[src/rtl/unidade_controle_jogo_if.sv]
// Control/status bundle between the game control unit and the tic-tac-toe datapath.
interface unidade_controle_jogo_if;
  logic tem_jogada;
  logic macro_vencida;
  logic micro_jogada;
  logic fim_jogo;
  logic fimT;

  logic zeraEdge;
  logic zeraR_micro;
  logic zeraR_macro;
  logic zeraFlipFlopT;
  logic zeraT;
  logic registraR_micro;
  logic registraR_macro;
  logic sinal_macro;
  logic sinal_valida_macro;
  logic we_board;
  logic we_board_state;
  logic troca_jogador;
  logic contaT;

  modport master (
    input  tem_jogada, macro_vencida, micro_jogada, fim_jogo, fimT,
    output zeraEdge, zeraR_micro, zeraR_macro, zeraFlipFlopT, zeraT,
           registraR_micro, registraR_macro, sinal_macro, sinal_valida_macro,
           we_board, we_board_state, troca_jogador, contaT
  );

  modport slave (
    output tem_jogada, macro_vencida, micro_jogada, fim_jogo, fimT,
    input  zeraEdge, zeraR_micro, zeraR_macro, zeraFlipFlopT, zeraT,
           registraR_micro, registraR_macro, sinal_macro, sinal_valida_macro,
           we_board, we_board_state, troca_jogador, contaT
  );
endinterface

[src/rtl/unidade_controle_jogo.sv]
// Moore control FSM for the ultimate tic-tac-toe datapath.
// Optional per-turn idle timeout enabled by defining JOGADA_TIMEOUT_EN.
module unidade_controle_jogo #(
  parameter int TIMEOUT_CICLOS = 10000
) (
  input  logic                    clock,
  input  logic                    reset,
  input  logic                    iniciar,
  unidade_controle_jogo_if.master dp,
  output logic                    pronto,
  output logic                    db_timeout,
  output logic [4:0]              db_estado
);

  typedef enum logic [4:0] {
    INICIAL        = 5'd0,
    PREPARA        = 5'd1,
    ESPERA_MACRO   = 5'd2,
    REGISTRA_MACRO = 5'd3,
    AGUARDA_MACRO  = 5'd4,
    VALIDA_MACRO   = 5'd5,
    ESPERA_MICRO   = 5'd6,
    REGISTRA_MICRO = 5'd7,
    AGUARDA_MICRO  = 5'd8,
    VALIDA_MICRO   = 5'd9,
    ESCREVE_BOARD  = 5'd10,
    AGUARDA_BOARD  = 5'd11,
    ESCREVE_STATE  = 5'd12,
    AGUARDA_STATE  = 5'd13,
    VERIFICA_FIM   = 5'd14,
    TROCA          = 5'd15,
    AGUARDA_PROX   = 5'd16,
    FIM            = 5'd17,
    PERDE_VEZ      = 5'd18
  } estado_t;

  estado_t state_reg, state_next;
  logic    timeout;

  always_ff @(posedge clock or negedge reset) begin
    if (!reset) state_reg <= INICIAL;
    else        state_reg <= state_next;
  end

`ifdef JOGADA_TIMEOUT_EN
  localparam int CNT_W = (TIMEOUT_CICLOS > 2) ? $clog2(TIMEOUT_CICLOS) : 1;
  logic [CNT_W-1:0] cnt_reg;
  logic             em_espera;

  assign em_espera = (state_reg == ESPERA_MACRO) || (state_reg == ESPERA_MICRO);
  assign timeout   = em_espera && (cnt_reg == CNT_W'(TIMEOUT_CICLOS - 1));

  // Counter restarts only on entry to a wait-for-player state, not on its self-loop.
  always_ff @(posedge clock or negedge reset) begin
    if (!reset)
      cnt_reg <= '0;
    else if ((state_next != state_reg) &&
             ((state_next == ESPERA_MACRO) || (state_next == ESPERA_MICRO)))
      cnt_reg <= '0;
    else if (em_espera)
      cnt_reg <= cnt_reg + 1'b1;
  end
`else
  assign timeout = 1'b0;
  if (TIMEOUT_CICLOS < 1) begin : g_timeout_invalido
  end
`endif

  always_comb begin
    state_next = state_reg;
    case (state_reg)
      INICIAL:        if (iniciar) state_next = PREPARA;
      PREPARA:        state_next = ESPERA_MACRO;
      ESPERA_MACRO:   if (dp.tem_jogada) state_next = REGISTRA_MACRO;
                      else if (timeout) state_next = PERDE_VEZ;
      REGISTRA_MACRO: state_next = AGUARDA_MACRO;
      AGUARDA_MACRO:  if (dp.fimT) state_next = VALIDA_MACRO;
      VALIDA_MACRO:   state_next = dp.macro_vencida ? ESPERA_MACRO : ESPERA_MICRO;
      ESPERA_MICRO:   if (dp.tem_jogada) state_next = REGISTRA_MICRO;
                      else if (timeout) state_next = PERDE_VEZ;
      REGISTRA_MICRO: state_next = AGUARDA_MICRO;
      AGUARDA_MICRO:  if (dp.fimT) state_next = VALIDA_MICRO;
      VALIDA_MICRO:   state_next = dp.micro_jogada ? ESPERA_MICRO : ESCREVE_BOARD;
      ESCREVE_BOARD:  state_next = AGUARDA_BOARD;
      AGUARDA_BOARD:  if (dp.fimT) state_next = ESCREVE_STATE;
      ESCREVE_STATE:  state_next = AGUARDA_STATE;
      AGUARDA_STATE:  if (dp.fimT) state_next = VERIFICA_FIM;
      VERIFICA_FIM:   state_next = dp.fim_jogo ? FIM : TROCA;
      TROCA:          state_next = AGUARDA_PROX;
      AGUARDA_PROX:   if (dp.fimT) state_next = dp.macro_vencida ? ESPERA_MACRO : ESPERA_MICRO;
      FIM:            if (iniciar) state_next = PREPARA;
`ifdef JOGADA_TIMEOUT_EN
      PERDE_VEZ:      state_next = ESPERA_MACRO;
`endif
      default:        state_next = INICIAL;
    endcase
  end

  always_comb begin
    dp.zeraEdge           = 1'b0;
    dp.zeraR_micro        = 1'b0;
    dp.zeraR_macro        = 1'b0;
    dp.zeraFlipFlopT      = 1'b0;
    dp.zeraT              = 1'b0;
    dp.registraR_micro    = 1'b0;
    dp.registraR_macro    = 1'b0;
    dp.sinal_macro        = 1'b0;
    dp.sinal_valida_macro = 1'b0;
    dp.we_board           = 1'b0;
    dp.we_board_state     = 1'b0;
    dp.troca_jogador      = 1'b0;
    dp.contaT             = 1'b0;
    pronto                = 1'b0;
    db_timeout            = 1'b0;
    case (state_reg)
      PREPARA: begin
        dp.zeraEdge      = 1'b1;
        dp.zeraR_micro   = 1'b1;
        dp.zeraR_macro   = 1'b1;
        dp.zeraFlipFlopT = 1'b1;
        dp.zeraT         = 1'b1;
      end
      ESPERA_MACRO: begin
        dp.sinal_macro        = 1'b1;
        dp.sinal_valida_macro = 1'b1;
      end
      REGISTRA_MACRO: begin
        dp.registraR_macro = 1'b1;
        dp.sinal_macro     = 1'b1;
        dp.zeraT           = 1'b1;
      end
      AGUARDA_MACRO: begin
        dp.contaT             = 1'b1;
        dp.sinal_valida_macro = 1'b1;
      end
      VALIDA_MACRO: dp.sinal_valida_macro = 1'b1;
      REGISTRA_MICRO: begin
        dp.registraR_micro = 1'b1;
        dp.zeraT           = 1'b1;
      end
      AGUARDA_MICRO: dp.contaT = 1'b1;
      ESCREVE_BOARD: begin
        dp.we_board = 1'b1;
        dp.zeraT    = 1'b1;
      end
      AGUARDA_BOARD: dp.contaT = 1'b1;
      ESCREVE_STATE: begin
        dp.we_board_state     = 1'b1;
        dp.sinal_valida_macro = 1'b1;
        dp.zeraT              = 1'b1;
      end
      AGUARDA_STATE: dp.contaT = 1'b1;
      // Macro register reloads from the micro register: next board is the one just played.
      TROCA: begin
        dp.troca_jogador   = 1'b1;
        dp.registraR_macro = 1'b1;
        dp.zeraT           = 1'b1;
      end
      AGUARDA_PROX: begin
        dp.contaT             = 1'b1;
        dp.sinal_valida_macro = 1'b1;
      end
      FIM: pronto = 1'b1;
`ifdef JOGADA_TIMEOUT_EN
      PERDE_VEZ: begin
        dp.troca_jogador = 1'b1;
        db_timeout       = 1'b1;
      end
`endif
      default: ;
    endcase
  end

  assign db_estado = state_reg;

endmodule
[src/flat_wrapper.sv]
// flat-port wrapper written by rule: the top's interface ports become plain ports
module unidade_controle_jogo_flat 
#(
  parameter int TIMEOUT_CICLOS = 10000
)
  (clock, reset, iniciar, pronto, db_timeout, db_estado, dp_tem_jogada, dp_macro_vencida, dp_micro_jogada, dp_fim_jogo, dp_fimT, dp_zeraEdge, dp_zeraR_micro, dp_zeraR_macro, dp_zeraFlipFlopT, dp_zeraT, dp_registraR_micro, dp_registraR_macro, dp_sinal_macro, dp_sinal_valida_macro, dp_we_board, dp_we_board_state, dp_troca_jogador, dp_contaT);
  unidade_controle_jogo_if dp_i ();
  input  logic clock;
  input  logic reset;
  input  logic iniciar;
  output logic pronto;
  output logic db_timeout;
  output logic [4:0] db_estado;
  input wire logic [$bits(dp_i.tem_jogada)-1:0] dp_tem_jogada;
  input wire logic [$bits(dp_i.macro_vencida)-1:0] dp_macro_vencida;
  input wire logic [$bits(dp_i.micro_jogada)-1:0] dp_micro_jogada;
  input wire logic [$bits(dp_i.fim_jogo)-1:0] dp_fim_jogo;
  input wire logic [$bits(dp_i.fimT)-1:0] dp_fimT;
  output wire logic [$bits(dp_i.zeraEdge)-1:0] dp_zeraEdge;
  output wire logic [$bits(dp_i.zeraR_micro)-1:0] dp_zeraR_micro;
  output wire logic [$bits(dp_i.zeraR_macro)-1:0] dp_zeraR_macro;
  output wire logic [$bits(dp_i.zeraFlipFlopT)-1:0] dp_zeraFlipFlopT;
  output wire logic [$bits(dp_i.zeraT)-1:0] dp_zeraT;
  output wire logic [$bits(dp_i.registraR_micro)-1:0] dp_registraR_micro;
  output wire logic [$bits(dp_i.registraR_macro)-1:0] dp_registraR_macro;
  output wire logic [$bits(dp_i.sinal_macro)-1:0] dp_sinal_macro;
  output wire logic [$bits(dp_i.sinal_valida_macro)-1:0] dp_sinal_valida_macro;
  output wire logic [$bits(dp_i.we_board)-1:0] dp_we_board;
  output wire logic [$bits(dp_i.we_board_state)-1:0] dp_we_board_state;
  output wire logic [$bits(dp_i.troca_jogador)-1:0] dp_troca_jogador;
  output wire logic [$bits(dp_i.contaT)-1:0] dp_contaT;
  assign dp_i.tem_jogada = dp_tem_jogada;
  assign dp_i.macro_vencida = dp_macro_vencida;
  assign dp_i.micro_jogada = dp_micro_jogada;
  assign dp_i.fim_jogo = dp_fim_jogo;
  assign dp_i.fimT = dp_fimT;
  assign dp_zeraEdge = dp_i.zeraEdge;
  assign dp_zeraR_micro = dp_i.zeraR_micro;
  assign dp_zeraR_macro = dp_i.zeraR_macro;
  assign dp_zeraFlipFlopT = dp_i.zeraFlipFlopT;
  assign dp_zeraT = dp_i.zeraT;
  assign dp_registraR_micro = dp_i.registraR_micro;
  assign dp_registraR_macro = dp_i.registraR_macro;
  assign dp_sinal_macro = dp_i.sinal_macro;
  assign dp_sinal_valida_macro = dp_i.sinal_valida_macro;
  assign dp_we_board = dp_i.we_board;
  assign dp_we_board_state = dp_i.we_board_state;
  assign dp_troca_jogador = dp_i.troca_jogador;
  assign dp_contaT = dp_i.contaT;
  unidade_controle_jogo #(.TIMEOUT_CICLOS(TIMEOUT_CICLOS)) u_core (.clock(clock), .reset(reset), .iniciar(iniciar), .dp(dp_i), .pronto(pronto), .db_timeout(db_timeout), .db_estado(db_estado));
endmodule
[config.mk]
export PLATFORM = asap7
export DESIGN_NAME = unidade_controle_jogo_flat
export DESIGN_NICKNAME = d
export VERILOG_FILES = /design/src/rtl/unidade_controle_jogo_if.sv /design/src/rtl/unidade_controle_jogo.sv /design/src/flat_wrapper.sv
export SDC_FILE = /design/constraint.sdc
export NUM_CORES = 1
export LEC_CHECK = 0
export ABC_AREA = 1
export BUFFER_PORTS_ARGS = -buffer_cell BUFx4_ASAP7_75t_R
export CORE_MARGIN = 3
export CORE_UTILIZATION = 58
export CORNER = TC
export DETAILED_ROUTE_END_ITERATION = 8
export PLACE_DENSITY_LB_ADDON = 0.08
export SLEW_MARGIN = 20
export SYNTH_ARGS = -nofsm -noshare
export SYNTH_HDL_FRONTEND = slang
export SYNTH_SLANG_ARGS = --single-unit
[constraint.sdc]
# times in ps, capacitances in fF
create_clock -name clock -period 720 [get_ports clock]
set_input_delay 180 -clock clock [delete_from_list [all_inputs] [get_ports clock]]
set_output_delay 180 -clock clock [all_outputs]
set_load 10 [all_outputs]
[asap7_excerpts/config.mk]
# From asap7/config.mk (excerpt)
# A value set with ?= is a default, which the design's own settings replace.
export DONT_USE_CELLS          = *x1p*_ASAP7* *xp*_ASAP7*
export DONT_USE_CELLS          += SDF* ICG*
export IO_PLACER_H             ?= M4
export IO_PLACER_V             ?= M5
export PLACE_DENSITY ?= 0.60
export MIN_ROUTING_LAYER       ?= M2
export MIN_CLK_ROUTING_LAYER   ?= M4
export MAX_ROUTING_LAYER       ?= M7
[asap7_excerpts/tech.lef]
# From asap7/lef/asap7_tech_1x_201209.lef (excerpt)
LAYER M1
  TYPE ROUTING ;
  DIRECTION VERTICAL ;
  PITCH 0.036 ;
  WIDTH 0.018 ;
END M1
LAYER M2
  TYPE ROUTING ;
  DIRECTION HORIZONTAL ;
  WIDTH 0.018 ;
  PITCH 0.045 0.036 ;
END M2
LAYER M3
  TYPE ROUTING ;
  DIRECTION VERTICAL ;
  PITCH 0.036 ;
  WIDTH 0.018 ;
END M3
LAYER M4
  TYPE ROUTING ;
  DIRECTION HORIZONTAL ;
  PITCH 0.048 ;
  WIDTH 0.024 ;
END M4
LAYER M5
  TYPE ROUTING ;
  DIRECTION VERTICAL ;
  PITCH 0.048 ;
  WIDTH 0.024 ;
END M5
LAYER M6
  TYPE ROUTING ;
  DIRECTION HORIZONTAL ;
  PITCH 0.064 ;
  WIDTH 0.032 ;
END M6
LAYER M7
  TYPE ROUTING ;
  DIRECTION VERTICAL ;
  PITCH 0.064 ;
  WIDTH 0.032 ;
  TYPE ROUTING ;
  DIRECTION VERTICAL ;
END M7
# From asap7/lef/asap7sc7p5t_28_R_1x_220121a.lef (excerpt)
SITE asap7sc7p5t
  CLASS CORE ;
  SIZE 0.054 BY 0.270 ;
END asap7sc7p5t
[asap7_excerpts/setRC.tcl]
# From asap7/setRC.tcl (excerpt)
# kohm/um and fF/um, for estimates until the routed wires are extracted.
set_layer_rc -layer M2 -resistance 4.62311E-02 -capacitance 1.84542E-01
set_layer_rc -layer M3 -resistance 3.63251E-02 -capacitance 1.53955E-01
set_layer_rc -layer M4 -resistance 2.03083E-02 -capacitance 1.89434E-01
set_layer_rc -layer M5 -resistance 1.93005E-02 -capacitance 1.71593E-01
set_layer_rc -layer M6 -resistance 1.18619E-02 -capacitance 1.76146E-01
set_layer_rc -layer M7 -resistance 1.25311E-02 -capacitance 1.47030E-01
set_wire_rc -signal -resistance 3.23151E-02 -capacitance 1.73323E-01
set_wire_rc -clock -resistance 5.13971E-02 -capacitance 1.44549E-01
[asap7_excerpts/cells.lib]
/* Parts of the Liberty data used for synthesis and timing (excerpt, values as in the source). It
   holds, for a selection of cell families, the type with the most total area after synthesis of run
   1. It also covers part of the worst setup path after layout of run 1. Some of that path's arcs
   have their delay table, with only the index points near the path's slews and loads. Where several
   tables fit an arc's edges, the slowest sets its delay; tables that set no delay on this path are
   left out. Units and nominal conditions, the same in each file, are given once. Everything else is
   left out. */
/* asap7/lib/NLDM/asap7sc7p5t_AO_RVT_TT_nldm_211120.lib.gz */
library (asap7sc7p5t_AO_RVT_TT_nldm_211120) {
  delay_model : table_lookup;
  capacitive_load_unit (1,ff);
  leakage_power_unit : "1pW";
  time_unit : "1ps";
  voltage_unit : "1V";
  nom_temperature : 25;
  nom_voltage : 0.7;
  operating_conditions (PVT_0P7V_25C) {
    process : 1;
    temperature : 25;
    voltage : 0.7;
  }
  lu_table_template (delay_template_7x7_x1) {
    variable_1 : input_net_transition;
    variable_2 : total_output_net_capacitance;
  }
  cell (AO21x1_ASAP7_75t_R) {
    area : 0.08748;
    pin (Y) {
      direction : output;
      function : "(A1 * A2) + (B)";
      timing () {
        related_pin : "B";
        timing_sense : positive_unate;
        timing_type : combinational;
        when : "(!A1 * A2)";
        cell_fall (delay_template_7x7_x1) {
          index_1 ("20, 40, 80");
          index_2 ("0.72, 1.44");
          values ( \
            "24.6174, 27.6486", \
            "28.9417, 32.0751", \
            "35.149, 38.4277" \
          );
        }
      }
    }
    pin (A1) {
      direction : input;
      capacitance : 0.556025;
      rise_capacitance : 0.556025;
      fall_capacitance : 0.547479;
    }
    pin (A2) {
      direction : input;
      capacitance : 0.57002;
      rise_capacitance : 0.57002;
      fall_capacitance : 0.56961;
    }
    pin (B) {
      direction : input;
      capacitance : 0.570737;
      rise_capacitance : 0.56451;
      fall_capacitance : 0.570737;
    }
  }
}
/* asap7/lib/NLDM/asap7sc7p5t_INVBUF_RVT_TT_nldm_220122.lib.gz */
library (asap7sc7p5t_INVBUF_RVT_TT_nldm_211120) {
  lu_table_template (delay_template_7x7_x1) {
    variable_1 : input_net_transition;
    variable_2 : total_output_net_capacitance;
  }
  cell (BUFx12f_ASAP7_75t_R) {
    area : 0.26244;
    leakage_power () {
      value : 818.545;
    }
    pin (Y) {
      direction : output;
      function : "A";
    }
    pin (A) {
      direction : input;
      capacitance : 2.34288;
      rise_capacitance : 2.34288;
      fall_capacitance : 2.34141;
    }
  }
  cell (BUFx4_ASAP7_75t_R) {
    area : 0.10206;
    pin (Y) {
      direction : output;
      function : "A";
      timing () {
        related_pin : "A";
        timing_sense : positive_unate;
        timing_type : combinational;
        cell_fall (delay_template_7x7_x1) {
          index_1 ("10, 20");
          index_2 ("5.76, 11.52, 23.04");
          values ( \
            "31.5193, 37.4587, 47.7371", \
            "35.1102, 41.0524, 51.3385" \
          );
        }
      }
    }
    pin (A) {
      direction : input;
      capacitance : 0.538751;
      rise_capacitance : 0.538751;
      fall_capacitance : 0.538594;
    }
  }
}
/* asap7/lib/NLDM/asap7sc7p5t_OA_RVT_TT_nldm_211120.lib.gz */
library (asap7sc7p5t_OA_RVT_TT_nldm_211120) {
  cell (OAI21x1_ASAP7_75t_R) {
    area : 0.11664;
    leakage_power () {
      value : 140.085;
    }
    pin (Y) {
      direction : output;
      function : "(!A1 * !A2) + (!B)";
    }
    pin (A1) {
      direction : input;
      capacitance : 1.1124;
      rise_capacitance : 1.1124;
      fall_capacitance : 1.09705;
    }
    pin (A2) {
      direction : input;
      capacitance : 0.952497;
      rise_capacitance : 0.952497;
      fall_capacitance : 0.952422;
    }
    pin (B) {
      direction : input;
      capacitance : 1.25069;
      rise_capacitance : 1.24855;
      fall_capacitance : 1.25069;
    }
  }
}
/* asap7/lib/NLDM/asap7sc7p5t_SEQ_RVT_TT_nldm_220123.lib */
library (asap7sc7p5t_SEQ_RVT_TT_nldm_220123) {
  lu_table_template (delay_template_7x7) {
    variable_1 : input_net_transition;
    variable_2 : total_output_net_capacitance;
  }
  cell (DFFASRHQNx1_ASAP7_75t_R) {
    area : 0.37908;
    leakage_power () {
      value : 288.555;
    }
    pin (QN) {
      direction : output;
      function : "IQN";
      timing () {
        related_pin : "CLK";
        timing_sense : non_unate;
        timing_type : rising_edge;
        cell_fall (delay_template_7x7) {
          index_1 ("10, 20, 40");
          index_2 ("5.76, 11.52, 23.04");
          values ( \
            "82.3745, 103.994, 142.767", \
            "85.7377, 107.359, 146.133", \
            "91.4094, 113.046, 151.79" \
          );
        }
      }
    }
    pin (CLK) {
      direction : input;
      capacitance : 0.462899;
      rise_capacitance : 0.462899;
      fall_capacitance : 0.461096;
    }
    pin (D) {
      direction : input;
      capacitance : 0.561679;
      rise_capacitance : 0.561679;
      fall_capacitance : 0.558755;
    }
    pin (RESETN) {
      direction : input;
      capacitance : 0.73979;
      rise_capacitance : 0.73979;
      fall_capacitance : 0.737324;
    }
    pin (SETN) {
      direction : input;
      capacitance : 1.07945;
      rise_capacitance : 1.07724;
      fall_capacitance : 1.07945;
    }
    ff (IQN,IQNN) {
      clear : "!SETN";
      clocked_on : "CLK";
      next_state : "!D";
      preset : "!RESETN";
    }
  }
}
/* asap7/lib/NLDM/asap7sc7p5t_SIMPLE_RVT_TT_nldm_211120.lib.gz */
library (asap7sc7p5t_SIMPLE_RVT_TT_nldm_211120) {
  lu_table_template (delay_template_7x7_x1) {
    variable_1 : input_net_transition;
    variable_2 : total_output_net_capacitance;
  }
  cell (NAND2x1_ASAP7_75t_R) {
    area : 0.08748;
    leakage_power () {
      value : 91.2355;
    }
    pin (Y) {
      direction : output;
      function : "(!A) + (!B)";
    }
    pin (A) {
      direction : input;
      capacitance : 0.990183;
      rise_capacitance : 0.990183;
      fall_capacitance : 0.953971;
    }
    pin (B) {
      direction : input;
      capacitance : 0.990331;
      rise_capacitance : 0.988843;
      fall_capacitance : 0.990331;
    }
  }
  cell (NAND3x1_ASAP7_75t_R) {
    area : 0.16038;
    pin (Y) {
      direction : output;
      function : "(!A) + (!B) + (!C)";
      timing () {
        related_pin : "C";
        timing_sense : negative_unate;
        timing_type : combinational;
        cell_rise (delay_template_7x7_x1) {
          index_1 ("80, 160");
          index_2 ("2.88, 5.76");
          values ( \
            "49.5741, 63.0494", \
            "69.02, 86.9376" \
          );
        }
      }
    }
    pin (A) {
      direction : input;
      capacitance : 1.29358;
      rise_capacitance : 1.29249;
      fall_capacitance : 1.29358;
    }
    pin (B) {
      direction : input;
      capacitance : 1.26033;
      rise_capacitance : 1.26033;
      fall_capacitance : 1.20717;
    }
    pin (C) {
      direction : input;
      capacitance : 1.208;
      rise_capacitance : 1.208;
      fall_capacitance : 1.14982;
    }
  }
  cell (NOR2x1_ASAP7_75t_R) {
    area : 0.08748;
    leakage_power () {
      value : 82.0628;
    }
    pin (Y) {
      direction : output;
      function : "(!A * !B)";
      timing () {
        related_pin : "B";
        timing_sense : negative_unate;
        timing_type : combinational;
        cell_fall (delay_template_7x7_x1) {
          index_1 ("20, 40, 80");
          index_2 ("1.44, 2.88");
          values ( \
            "14.8341, 19.867", \
            "19.5744, 26.2043", \
            "25.9605, 35.1044" \
          );
        }
      }
    }
    pin (A) {
      direction : input;
      capacitance : 1.00136;
      rise_capacitance : 0.963743;
      fall_capacitance : 1.00136;
    }
    pin (B) {
      direction : input;
      capacitance : 1.01718;
      rise_capacitance : 1.01718;
      fall_capacitance : 1.01471;
    }
  }
  cell (OR3x1_ASAP7_75t_R) {
    area : 0.08748;
    pin (Y) {
      direction : output;
      function : "(A) + (B) + (C)";
      timing () {
        related_pin : "A";
        timing_sense : positive_unate;
        timing_type : combinational;
        cell_fall (delay_template_7x7_x1) {
          index_1 ("10, 20");
          index_2 ("0.72, 1.44, 2.88");
          values ( \
            "26.7856, 30.3813, 36.3023", \
            "29.6559, 33.2429, 39.1567" \
          );
        }
      }
    }
    pin (A) {
      direction : input;
      capacitance : 0.591509;
      rise_capacitance : 0.591509;
      fall_capacitance : 0.589412;
    }
    pin (B) {
      direction : input;
      capacitance : 0.553062;
      rise_capacitance : 0.541743;
      fall_capacitance : 0.553062;
    }
    pin (C) {
      direction : input;
      capacitance : 0.553348;
      rise_capacitance : 0.540973;
      fall_capacitance : 0.553348;
    }
  }
}
**The excerpt's cells in the synthesized netlist of run 1**

Cells by type:

| cell | count | total area (um^2) |
|---|---|---|
| DFFASRHQNx1 | 5 | 1.895 |
| OAI21x1 | 14 | 1.633 |
| NAND2x1 | 16 | 1.400 |
| NOR2x1 | 16 | 1.400 |
| BUFx12f | 4 | 1.050 |
| NAND3x1 | 5 | 0.802 |
| AO21x1 | 3 | 0.262 |
| OR3x1 | 2 | 0.175 |
| other types (20) | 55 | 6.109 |
| all cells | 120 | 14.726 |

**Slew, load and delay along the final worst setup path of run 1**

With extracted wires. A load is pins plus wire; the timer also models wire resistance, so a delay can differ from the table's value at that load.

- Kind: register -> output
- Clock arrival at the launching flip-flop: 35.6 ps

Arcs:

| cell | arc | transitions | input wire delay (ps) | slew at the input (ps) | load (fF) | cell delay (ps) | arrival at the output (ps) |
|---|---|---|---|---|---|---|---|
| DFFASRHQNx1 | CLK to QN | rise to fall | 0.0 | 12.3 | 16.37 | 120.0 | 155.5 |
| NAND3x1 | C to Y | fall to rise | 2.3 | 131.0 | 4.11 | 68.8 | 226.7 |
| NOR2x1 | B to Y | rise to fall | 0.2 | 73.7 | 1.67 | 26.3 | 253.2 |
| AO21x1 | B to Y | fall to fall | 0.1 | 40.9 | 0.69 | 28.9 | 282.2 |
| OR3x1 | A to Y | fall to fall | 0.1 | 12.1 | 0.55 | 26.5 | 308.8 |
| BUFx4 | A to Y | fall to fall | 0.0 | 11.8 | 10.28 | 35.8 | 344.6 |

- Arrival: 346.4 ps
- Data required time: 540.0 ps
- Setup slack: 193.6 ps

==> reports/qor.txt, run 1 <==
CP Data Arrival Time: 346 ps
Drc violations: 0
DIE HEIGHT: 11.04 um
Setup bufs post-CTS: 0
Max Cap Viol: 0
Switching fraction of total power: 0.6430
Synth top cells by count: NAND2x1, NOR2x1, INVx1, OAI21x1, NOR2x2
# fillers: 135
Clock sinks: 5
Cell Chain, Critical Path: NAND3x1, NOR2x1, AO21x1, OR3x1, BUFx4
Core area: 22.80 um^2
Pin count of the biggest net entering global routing: 12
Worst-Margin Slew: 163.1 ps
Dpl ws: 233.7 ps
Synth top area share: 0.1287
Final ANT Viol Nets: 0
Peak Freq: 1900 MHz
Reg-to-reg endpoint: u_core.db_estado[0]$_DFFE_PN0P_
Cell taking the most area after synthesis: DFFASRHQNx1
Nets: 154
Total number of vias: 1022
Vias per cell: 5.709
Syn Inst Count: 120
Hold Crit Class: flip-flop to flip-flop
Peak supply drop: 0.004343 V
Synthesized cell area: 14.73 um^2
Final hold violation count: 0
Die area: 121.8 um^2
Startpoint class of the critical path: flip-flop
Reg2Reg Setup Slack: 411 ps
Number of global-route vias before repair: 997
Sequential share of the synthesized area: 0.1287
Share of cells above drive strength 1: 0.3862
Post-Syn Area per Cell: 0.1227 um^2
Unrepaired setup endpoints after global routing: false
Initial Util: 0.6458
Routed WL: 312 um
Worst min-delay path endpoint: u_core.db_estado[4]$_DFFE_PN0P_
Top post-synthesis cells by area: DFFASRHQNx1, OAI21x1, NAND2x1
Min cycle time layout: 526.4 ps
Post-synthesis adder-cell area fraction: 0
Status: completed
Cts repair resizes: 0
Critical Path RT: 540 ps
Diode count: 0
Crit path max-delay family: simple AND/OR/NAND/NOR gates
WP buf/inv: 1
Critical Path Sink Type: output pin
Share of total power in sequential cells: 0.142
Iter 0 DRT Violations: 15
Max incr delay on CP: 120 ps
Area Overhead vs Synth: 17.82%
Setup ws final: 193.6 ps
Clock share of power: 0.046
CTS Buf Count: 3
Root Buffer: BUFx2
Hpwl dp: 279.7 um
Hold Startpoint: u_core.db_estado[4]$_DFFE_PN0P_
Worst-skew pair later-pin latency: 36 ps
Pint: 0.07037 mW
CP max FO: 11
Slew Viols, Final: 0
Xor and xnor area share after synthesis: 0.02178
Buffers on Ports: 26
CP Class: flip-flop to output pin
CTS Buffer Depth: 2
Post-synthesis compound-gate area fraction: 0.1683
# hold bufs at CTS: 0
Cells on worst reg2reg path: 7
Post-synth ARST share: 1.000
Gate power share: 0.812
Global Route Usage Sum: 0.03084
Switching Power: 0.1268 mW
R2r startpoint: u_core.db_estado[4]$_DFFE_PN0P_
RD Place Congestion: 0.5104
Synth Register Bits: 5
Simple-gate portion of the synthesized area: 0.4762
WL/cell: 1.743 um
Tcrit/Tclk final: 0.7311
Setup violations, final: 0
Leakage: 15.15 nW
First-pass iteration count of the detailed router: 2
Die W: 11.04 um
Max-slew headroom: 0.4902
Clock Skews: 1.521 ps
Cell row count: 17
Worst path slowest cell: DFFASRHQNx1
CTS tree: done
Final core occ: 0.7609
Main flop type after synthesis: DFFASRHQNx1
H-Tree Depth: 1
Total grt overflow: 0
P per Cell Area: 11360 nW/um^2
TNS Setup: 0 ps
Number of flip-flops in the largest register: 5
Worst-path clk slew: 12 ps
Min-Delay Path Depth: 1
Synth cell types: 28
I/O pins: 28
Warnings from Yosys: 1
Main combinational cell family by area after synthesis: simple AND/OR/NAND/NOR gates
First-pass GRT wire length: 483 um
Hold Slack: 114.8 ps
==> worst max-delay path by stage <==
stage / depth (start not counted) / end / startpoint / slack [ps]
floorplan: 5 / dp_zeraFlipFlopT / u_core.db_estado[4]$_DFFE_PN0P_ / 265
global route: 5 / dp_sinal_valida_macro / u_core.db_estado[4]$_DFFE_PN0P_ / 184
CTS: 5 / dp_sinal_valida_macro / u_core.db_estado[4]$_DFFE_PN0P_ / 195
global placement: 5 / dp_sinal_valida_macro / u_core.db_estado[4]$_DFFE_PN0P_ / 237
finish: 5 / dp_sinal_valida_macro / u_core.db_estado[4]$_DFFE_PN0P_ / 194
detailed placement: 5 / dp_sinal_valida_macro / u_core.db_estado[4]$_DFFE_PN0P_ / 234
==> layer usage <==
layer	vias up	wire [um]	GRT usage
M1	410	-	-
M4	9	62	0.03248
M6	0	0	0
M5	0	18	0.01506
M3	56	129	0.05134
M2	547	103	0.05500
M7	-	0	0
==> worst reg2reg max path: stages (launching register included) <==
cell         delay (ps)
DFFASRHQNx1         120
INVx2                48
NOR2x1               30
NAND2x1              23
OAI21x1              15
OAI21x1              17
NAND2x1              20
OAI21x1              17
==> cell type report <==
type,count,area (um^2),share of cell area
multi-input cells,83,9.812,0.5655
repair buffers,26,2.654,0.1529
flip-flops and latches,5,1.895,0.1092
inverters,21,1.443,0.08319
well taps,34,0.9914,0.05714
clock buffers,4,0.2916,0.01681
tie cells,6,0.2624,0.01513
==> power by group through the flow <==
stage          combinational (mW)  clock [mW]  sequential (mW)
2_1_floorplan               0.157           0           0.0145
3_3_place_gp                0.160           0           0.0281
3_5_place_dp                0.161           0           0.0281
4_1_cts                     0.161     0.00894           0.0280
5_1_grt                     0.166     0.00943           0.0283
6_report                    0.160     0.00904           0.0280
==> cell families after synthesis <==
logic type / after synthesis
buffers and inverters: 30
XOR/XNOR: 2
flip-flops: 5
AO/OA/AOI/OAI: 22
other: 2
AND/OR/NAND/NOR: 59
==> stage by stage <==
stage / area, um^2 / cells / power, mW
final: 17.35 / 179 / 0.1972
after global placement: 17.06 / 175 / 0.1884
after detailed placement: 17.06 / 175 / 0.1892
after global routing: 17.35 / 179 / 0.2038
after floorplan: 14.90 / 124 / 0.1719
after CTS: 17.35 / 179 / 0.1984
==> cells in the final DEF (no fill, tap or decap) <==
| cell type | netlist | layout |
|---|---|---|
| BUFx4 | 0 | 26 |
| NAND2x1 | 16 | 16 |
| NOR2x1 | 16 | 16 |
| INVx1 | 14 | 14 |
| OAI21x1 | 14 | 14 |
| NOR2x2 | 9 | 9 |
| NAND3x1 | 5 | 5 |
| DFFASRHQNx1 | 5 | 5 |
| TIEHIx1 | 1 | 5 |
| BUFx2 | 4 | 4 |
| INVx11 | 3 | 3 |
| INVx2 | 3 | 3 |
| NAND3x2 | 3 | 3 |
| NAND2x2 | 3 | 3 |
| AO21x1 | 3 | 3 |
| NOR3x1 | 2 | 2 |
| OR3x1 | 2 | 2 |
| AOI21x1 | 2 | 2 |
| OA21x2 | 2 | 2 |
| AND3x1 | 1 | 1 |
| INVx4 | 1 | 1 |
| AO221x1 | 1 | 1 |
| XOR2x2 | 1 | 1 |
| XNOR2x2 | 1 | 1 |
| OR4x1 | 1 | 1 |
| AND4x1 | 1 | 1 |
| TIELOx1 | 1 | 1 |
Note: power is estimated with default switching activity, not from simulation.
==> run 2, diff against run 1 <==
--- a/config.mk
+++ b/config.mk
@@ -5,10 +5,10 @@
 export SDC_FILE = /design/constraint.sdc
 export NUM_CORES = 1
 export LEC_CHECK = 0
-export ABC_AREA = 1
+export ABC_AREA = 0
 export BUFFER_PORTS_ARGS = -buffer_cell BUFx4_ASAP7_75t_R
 export CORE_MARGIN = 3
-export CORE_UTILIZATION = 58
+export CORE_UTILIZATION = 46
 export CORNER = TC
 export DETAILED_ROUTE_END_ITERATION = 8
 export PLACE_DENSITY_LB_ADDON = 0.08
==> constraint.sdc (replaced) <==
# times in ps, capacitances in fF
create_clock -name clock -period 455 [get_ports clock]
set_input_delay 113.75 -clock clock [delete_from_list [all_inputs] [get_ports clock]]
set_output_delay 113.75 -clock clock [all_outputs]
set_load 10 [all_outputs]
==> run 2 against run 1 <==
First-iteration DRC count decreased by 13%. Cell area decreased by 17%. Clock skew increased by 0.98 ps. Cell count decreased by 13%. Hold slack got worse by 42 ps. Register-to-register slack got worse by 230 ps. Sequential power increased by 21%. Clock-buffer cell count unchanged. Wire length decreased by 2.2%. Global-route usage about the same. Critical endpoint is now dp_contaT. Largest cell class unchanged.
==> reports/qor.txt, run 2 <==
Commonest non-fill, non-tap cell in the layout: BUFx4
CTS Buffer Depth: 2
# fillers: 145
Xor and xnor area share after synthesis: 0.04269
Cell row count: 17
Die area: 119.9 um^2
Clock Skews: 2.502 ps
Total number of vias: 993
Setup violations, final: 0
Max Cap Viol: 0
Worst-skew pair later-pin latency: 37 ps
Design Area, Final: 14.32 um^2
Synth top area share: 0.1682
Routed WL: 305 um
Unrepaired setup endpoints after global routing: false
Nets: 131
CP Data Arrival Time: 289 ps
Synthesized cell area: 11.27 um^2
CP Class: flip-flop to output pin
WL/cell: 1.955 um
Critical Path RT: 341 ps
Critical Path Source: u_core.db_estado[1]$_DFFE_PN0P_
Worst-Margin Slew: 89.50 ps
DIE HEIGHT: 10.95 um
Core area: 22.56 um^2
Leakage: 12.67 nW
First-pass iteration count of the detailed router: 2
Worst-path clk slew: 14 ps
R2r startpoint: u_core.db_estado[4]$_DFFE_PN0P_
Clock sinks: 5
Peak supply drop: 0.007046 V
Switching fraction of total power: 0.5536
Cell Chain, Critical Path: BUFx3, OR4x1, AO31x2, NAND2x1, BUFx4
CTS Buf Count: 3
Switching Power: 0.1819 mW
I/O pins: 28
Hold Slack: 72.41 ps
Syn Inst Count: 96
Max incr delay on CP: 93 ps
Clock share of power: 0.066
CTS tree: done
Final ANT Viol Nets: 0
Crit path max-delay family: flip-flops
Main flop type after synthesis: DFFASRHQNx1
Post-synth ARST share: 1.000
Number of flip-flops in the largest register: 5
TNS Setup: 0 ps
Post-synthesis adder-cell area fraction: 0
Startpoint class of the critical path: flip-flop
Gate power share: 0.831
Share of total power in sequential cells: 0.103
Buffers on Ports: 26
# hold bufs at CTS: 0
First-pass GRT wire length: 474 um
Synth Register Bits: 5
Worst path slowest cell: DFFASRHQNx1
Status: completed
Most frequent cells in the layout: BUFx4, AO21x1, AND3x1, NAND2x1
Diode count: 0
Number of global-route vias before repair: 901
Sequential share of the synthesized area: 0.1682
Hold Crit Class: input pin to asynchronous set/reset pin
Drc violations: 0
Total grt overflow: 0
H-Tree Depth: 1
Post-Syn Area per Cell: 0.1174 um^2
Warnings from Yosys: 1
Critical Path Sink Type: output pin
CP max FO: 9
Pint: 0.1467 mW
Post-synthesis compound-gate area fraction: 0.2704
Slew Viols, Final: 0
Global Route Usage Sum: 0.03067
Design Power: 0.3286 mW
Area Overhead vs Synth: 27.04%
RD Place Congestion: 0.5120
Simple-gate portion of the synthesized area: 0.3286
Synth top cells by count: AO21x1, AND3x1, NAND2x1
Synth cell types: 34
Peak Freq: 2481 MHz
Top post-synthesis cells by area: DFFASRHQNx1, BUFx6f, AO21x1
Hpwl dp: 251.6 um
Cts repair resizes: 0
Most common cell in the netlist: AO21x1
Vias per cell: 6.365
Pin count of the biggest net entering global routing: 15
Cell taking the most area after synthesis: DFFASRHQNx1
Tcrit/Tclk final: 0.8859
Share of cells above drive strength 1: 0.5328
Main combinational cell family by area after synthesis: simple AND/OR/NAND/NOR gates
Area post-placement: 13.89 um^2
P per Cell Area: 22950 nW/um^2
Die W: 10.95 um
Root Buffer: BUFx2
Min cycle time layout: 403.1 ps
WP buf/inv: 2
Final hold violation count: 0
Setup bufs post-CTS: 0
Iter 0 DRT Violations: 13
Max-slew headroom: 0.7203
Initial Util: 0.4997
run 2: cell count changes after synthesis, moves of 4 or more:
cell / before / now
OAI21x1: 14 / 2
NOR2x1: 16 / 4
NOR2x2: 9 / 0
AND2x2: 0 / 5
AO21x1: 3 / 9
NAND2x1: 16 / 7
INVx1: 14 / 3
BUFx6f: 1 / 6
NAND3x1: 5 / 1
AND3x1: 1 / 7
run 2: cell type report:
cell class	count	area [um^2]	share of cell area
tie	6	0.2624	0.01833
clock buffer	4	0.4228	0.02953
sequential	5	1.895	0.1324
inverter	8	0.4228	0.02953
timing repair buffer	31	3.091	0.2159
multi-input combinational	68	7.232	0.5051
tap	34	0.9914	0.06925
run 2: path summary, 6_finish.rpt:
kind                       slack [ps]  cells past startpoint                              end
max                                52                      5                        dp_contaT
min                                72                      1  u_core.db_estado[4]$_DFFE_PN0P_
max reg2reg                       176                      6  u_core.db_estado[4]$_DFFE_PN0P_
min reg2reg                       106                      2  u_core.db_estado[3]$_DFFE_PN0P_
max in group asynchronous         366                      1  u_core.db_estado[1]$_DFFE_PN0P_
min in group clock                106                      2  u_core.db_estado[3]$_DFFE_PN0P_
run 2: stage by stage:
step | util | cells | worst slack [ps]
6_report | 0.6348 | 156 | 51.89
5_1_grt | 0.6348 | 156 | 46.29
4_1_cts | 0.6348 | 156 | 52.27
3_5_place_dp | 0.6160 | 152 | 92.09
3_3_place_gp | 0.6160 | 152 | 93.74
2_1_floorplan | - | 100 | 62.22
run 2: cell families after synthesis:
logic type / Yosys count
buf+inv: 21
compound gates: 26
xor+xnor: 3
flops: 5
simple gates: 39
other cells: 2
run 2: layer usage:
| layer | GRT usage | wire [um] |
|---|---|---|
| M2 | 0.05930 | 104 |
| M3 | 0.05031 | 128 |
| M4 | 0.02399 | 53 |
| M5 | 0.01889 | 19 |
| M6 | 0 | 0 |
| M7 | 0 | 0 |
run 2: power groups by stage:
stage | combinational, mW | sequential [mW] | clock [mW]
5_1_grt | 0.283 | 0.0345 | 0.0223
3_5_place_dp | 0.274 | 0.0342 | 0
4_1_cts | 0.275 | 0.0339 | 0.0218
3_3_place_gp | 0.275 | 0.0340 | 0
2_1_floorplan | 0.247 | 0.0265 | 0
6_report | 0.273 | 0.0340 | 0.0217
run 2: worst reg2reg max path, stage by stage, from the launching register on:
cell and delay, ps:
DFFASRHQNx1 74, BUFx3 41, XOR2x2 35, OR4x1 39, AND3x2 24, NAND2x2 18
AO221x2 33
==> run 3, diff against run 2 <==
--- a/config.mk
+++ b/config.mk
@@ -8,11 +8,11 @@
 export ABC_AREA = 0
 export BUFFER_PORTS_ARGS = -buffer_cell BUFx4_ASAP7_75t_R
 export CORE_MARGIN = 3
-export CORE_UTILIZATION = 46
+export CORE_UTILIZATION = 30
 export CORNER = TC
 export DETAILED_ROUTE_END_ITERATION = 8
 export PLACE_DENSITY_LB_ADDON = 0.08
-export SLEW_MARGIN = 20
+export SLEW_MARGIN = 5
 export SYNTH_ARGS = -nofsm -noshare
 export SYNTH_HDL_FRONTEND = slang
 export SYNTH_SLANG_ARGS = --single-unit
==> run 3 against run 2 <==
Sequential cell count stayed put. Sequential power shrank 9.4%. Sequential share of layout area decreased by 0.094 points. Critical path type unchanged.
==> reports/qor.txt, run 3 (synthesis gave the netlist of run 2 again) <==
Status: completed
Setup bufs post-CTS: 0
TNS Setup: 0 ps
Hold Crit Class: input pin to asynchronous set/reset pin
Commonest non-fill, non-tap cell in the layout: BUFx4
Global Route Usage Sum: 0.02711
Iter 0 DRT Violations: 22
Nets: 131
# hold bufs at CTS: 0
Initial Util: 0.3257
DIE HEIGHT: 12.13 um
Worst path slowest cell: DFFASRHQNx1
Diode count: 0
RD Place Congestion: 0.4751
Buffers on Ports: 26
FF+latch area: 1.895 um^2
Area taken by multi-input logic gates: 7.232 um^2
CTS Buffer Depth: 2
CP max FO: 12
Startpoint class of the critical path: flip-flop
GR Util M4: 0.01869
Worst-Margin Slew: 71.68 ps
Routed WL: 329 um
H-Tree Depth: 1
Core area: 34.60 um^2
Leakage: 12.43 nW
Clock sinks: 5
P per Cell Area: 22330 nW/um^2
WP buf/inv: 3
Clock Skews: 1.872 ps
Peak supply drop: 0.004235 V
Slew Viols, Final: 0
Number of global-route vias before repair: 924
M3 Resource Use GR: 0.04945
Total number of vias: 912
Max-slew headroom: 0.7760
Max Cap Viol: 0
M2 Resource Use GR: 0.05282
Hpwl dp: 270.7 um
Total grt overflow: 0
Tcrit/Tclk final: 0.8930
Final ANT Viol Nets: 0
First-pass iteration count of the detailed router: 3
Die area: 147.1 um^2
Share of cells above drive strength 1: 0.5328
CP Data Arrival Time: 293 ps
Critical Path Sink Type: output pin
Clock share of power: 0.044
Dpl ws: 89.06 ps
Busiest grt layer: M2
Number of flip-flops in the largest register: 5
Most frequent cells in the layout: BUFx4, AO21x1, AND3x1, NAND2x1
Max incr delay on CP: 60 ps
CTS Buf Count: 3
Die W: 12.13 um
Share of total power in sequential cells: 0.096
Setup violations, final: 0
Pin count of the biggest net entering global routing: 16
Vias per cell: 5.561
Min cycle time layout: 406.3 ps
Root Buffer: BUFx2
First-pass GRT wire length: 510 um
Critical Path RT: 341 ps
Gate power share: 0.861
Unrepaired setup endpoints after global routing: false
Area Overhead vs Synth: 27.95%
Final core occ: 0.4168
Cell Chain, Critical Path: BUFx3, INVx2, AND2x2, OR2x2, AO21x1, AO32x1, BUFx4
Drc violations: 0
WL/cell: 2.006 um
CTS tree: done
Switching Power: 0.1824 mW
Final hold violation count: 0
Setup ws final: 48.67 ps
# fillers: 209
Cts repair resizes: 0
Switching fraction of total power: 0.5664
Worst-path clk slew: 12 ps
Pint: 0.1396 mW
I/O pins: 28
CP Class: flip-flop to output pin
Peak Freq: 2461 MHz
Cell row count: 21
Crit path max-delay family: buffers and inverters
Worst-skew pair later-pin latency: 36 ps
==> run 3: power groups by stage <==
stage	Clock, mW	Sequential [mW]	Combinational, mW
2_1_floorplan	0	0.0265	0.247
3_3_place_gp	0	0.0314	0.281
3_5_place_dp	0	0.0314	0.280
4_1_cts	0.0141	0.0311	0.280
5_1_grt	0.0150	0.0315	0.289
6_report	0.0140	0.0308	0.277
==> run 3: metrics by stage <==
step / std cells / hold slack (ps) / instance area (um^2) / power, mW
floorplan: 100 / 92.59 / 11.45 / 0.2736
global placement: 160 / 108.3 / 14.13 / 0.3128
detailed placement: 160 / 107.0 / 14.13 / 0.3111
CTS: 164 / 73.32 / 14.42 / 0.3256
global route: 164 / 71.90 / 14.42 / 0.3355
finish: 164 / 73.80 / 14.42 / 0.3220
==> run 3: final timing paths <==
path | startpoint | end | slack (ps) | cells after the start
setup / recovery | u_core.db_estado[2]$_DFFE_PN0P_ | dp_sinal_valida_macro | 49 | 7
hold / removal | reset | u_core.db_estado[3]$_DFFE_PN0P_ | 74 | 1
setup reg to reg | u_core.db_estado[0]$_DFFE_PN0P_ | u_core.db_estado[4]$_DFFE_PN0P_ | 173 | 6
hold reg to reg | u_core.db_estado[3]$_DFFE_PN0P_ | u_core.db_estado[3]$_DFFE_PN0P_ | 106 | 3
max in group asynchronous | reset | u_core.db_estado[0]$_DFFE_PN0P_ | 366 | 1
min in group clock | u_core.db_estado[3]$_DFFE_PN0P_ | u_core.db_estado[3]$_DFFE_PN0P_ | 106 | 3
==> run 3: cell type report <==
class | count | area share
timing repair buffer | 31 | 0.2144
sequential | 5 | 0.1314
multi-input combinational | 68 | 0.5015
tie | 6 | 0.01820
clock buffer | 4 | 0.02022
inverter | 8 | 0.02932
tap | 42 | 0.08493
==> run 3: per-layer routing <==
metal / wire (um) / part of all wire / up-vias
M1: - / - / 377
M2: 117 / 0.36 / 475
M3: 147 / 0.45 / 46
M4: 42 / 0.13 / 14
M5: 21 / 0.064 / 0
M6: 0 / 0 / 0
M7: 0 / 0 / -
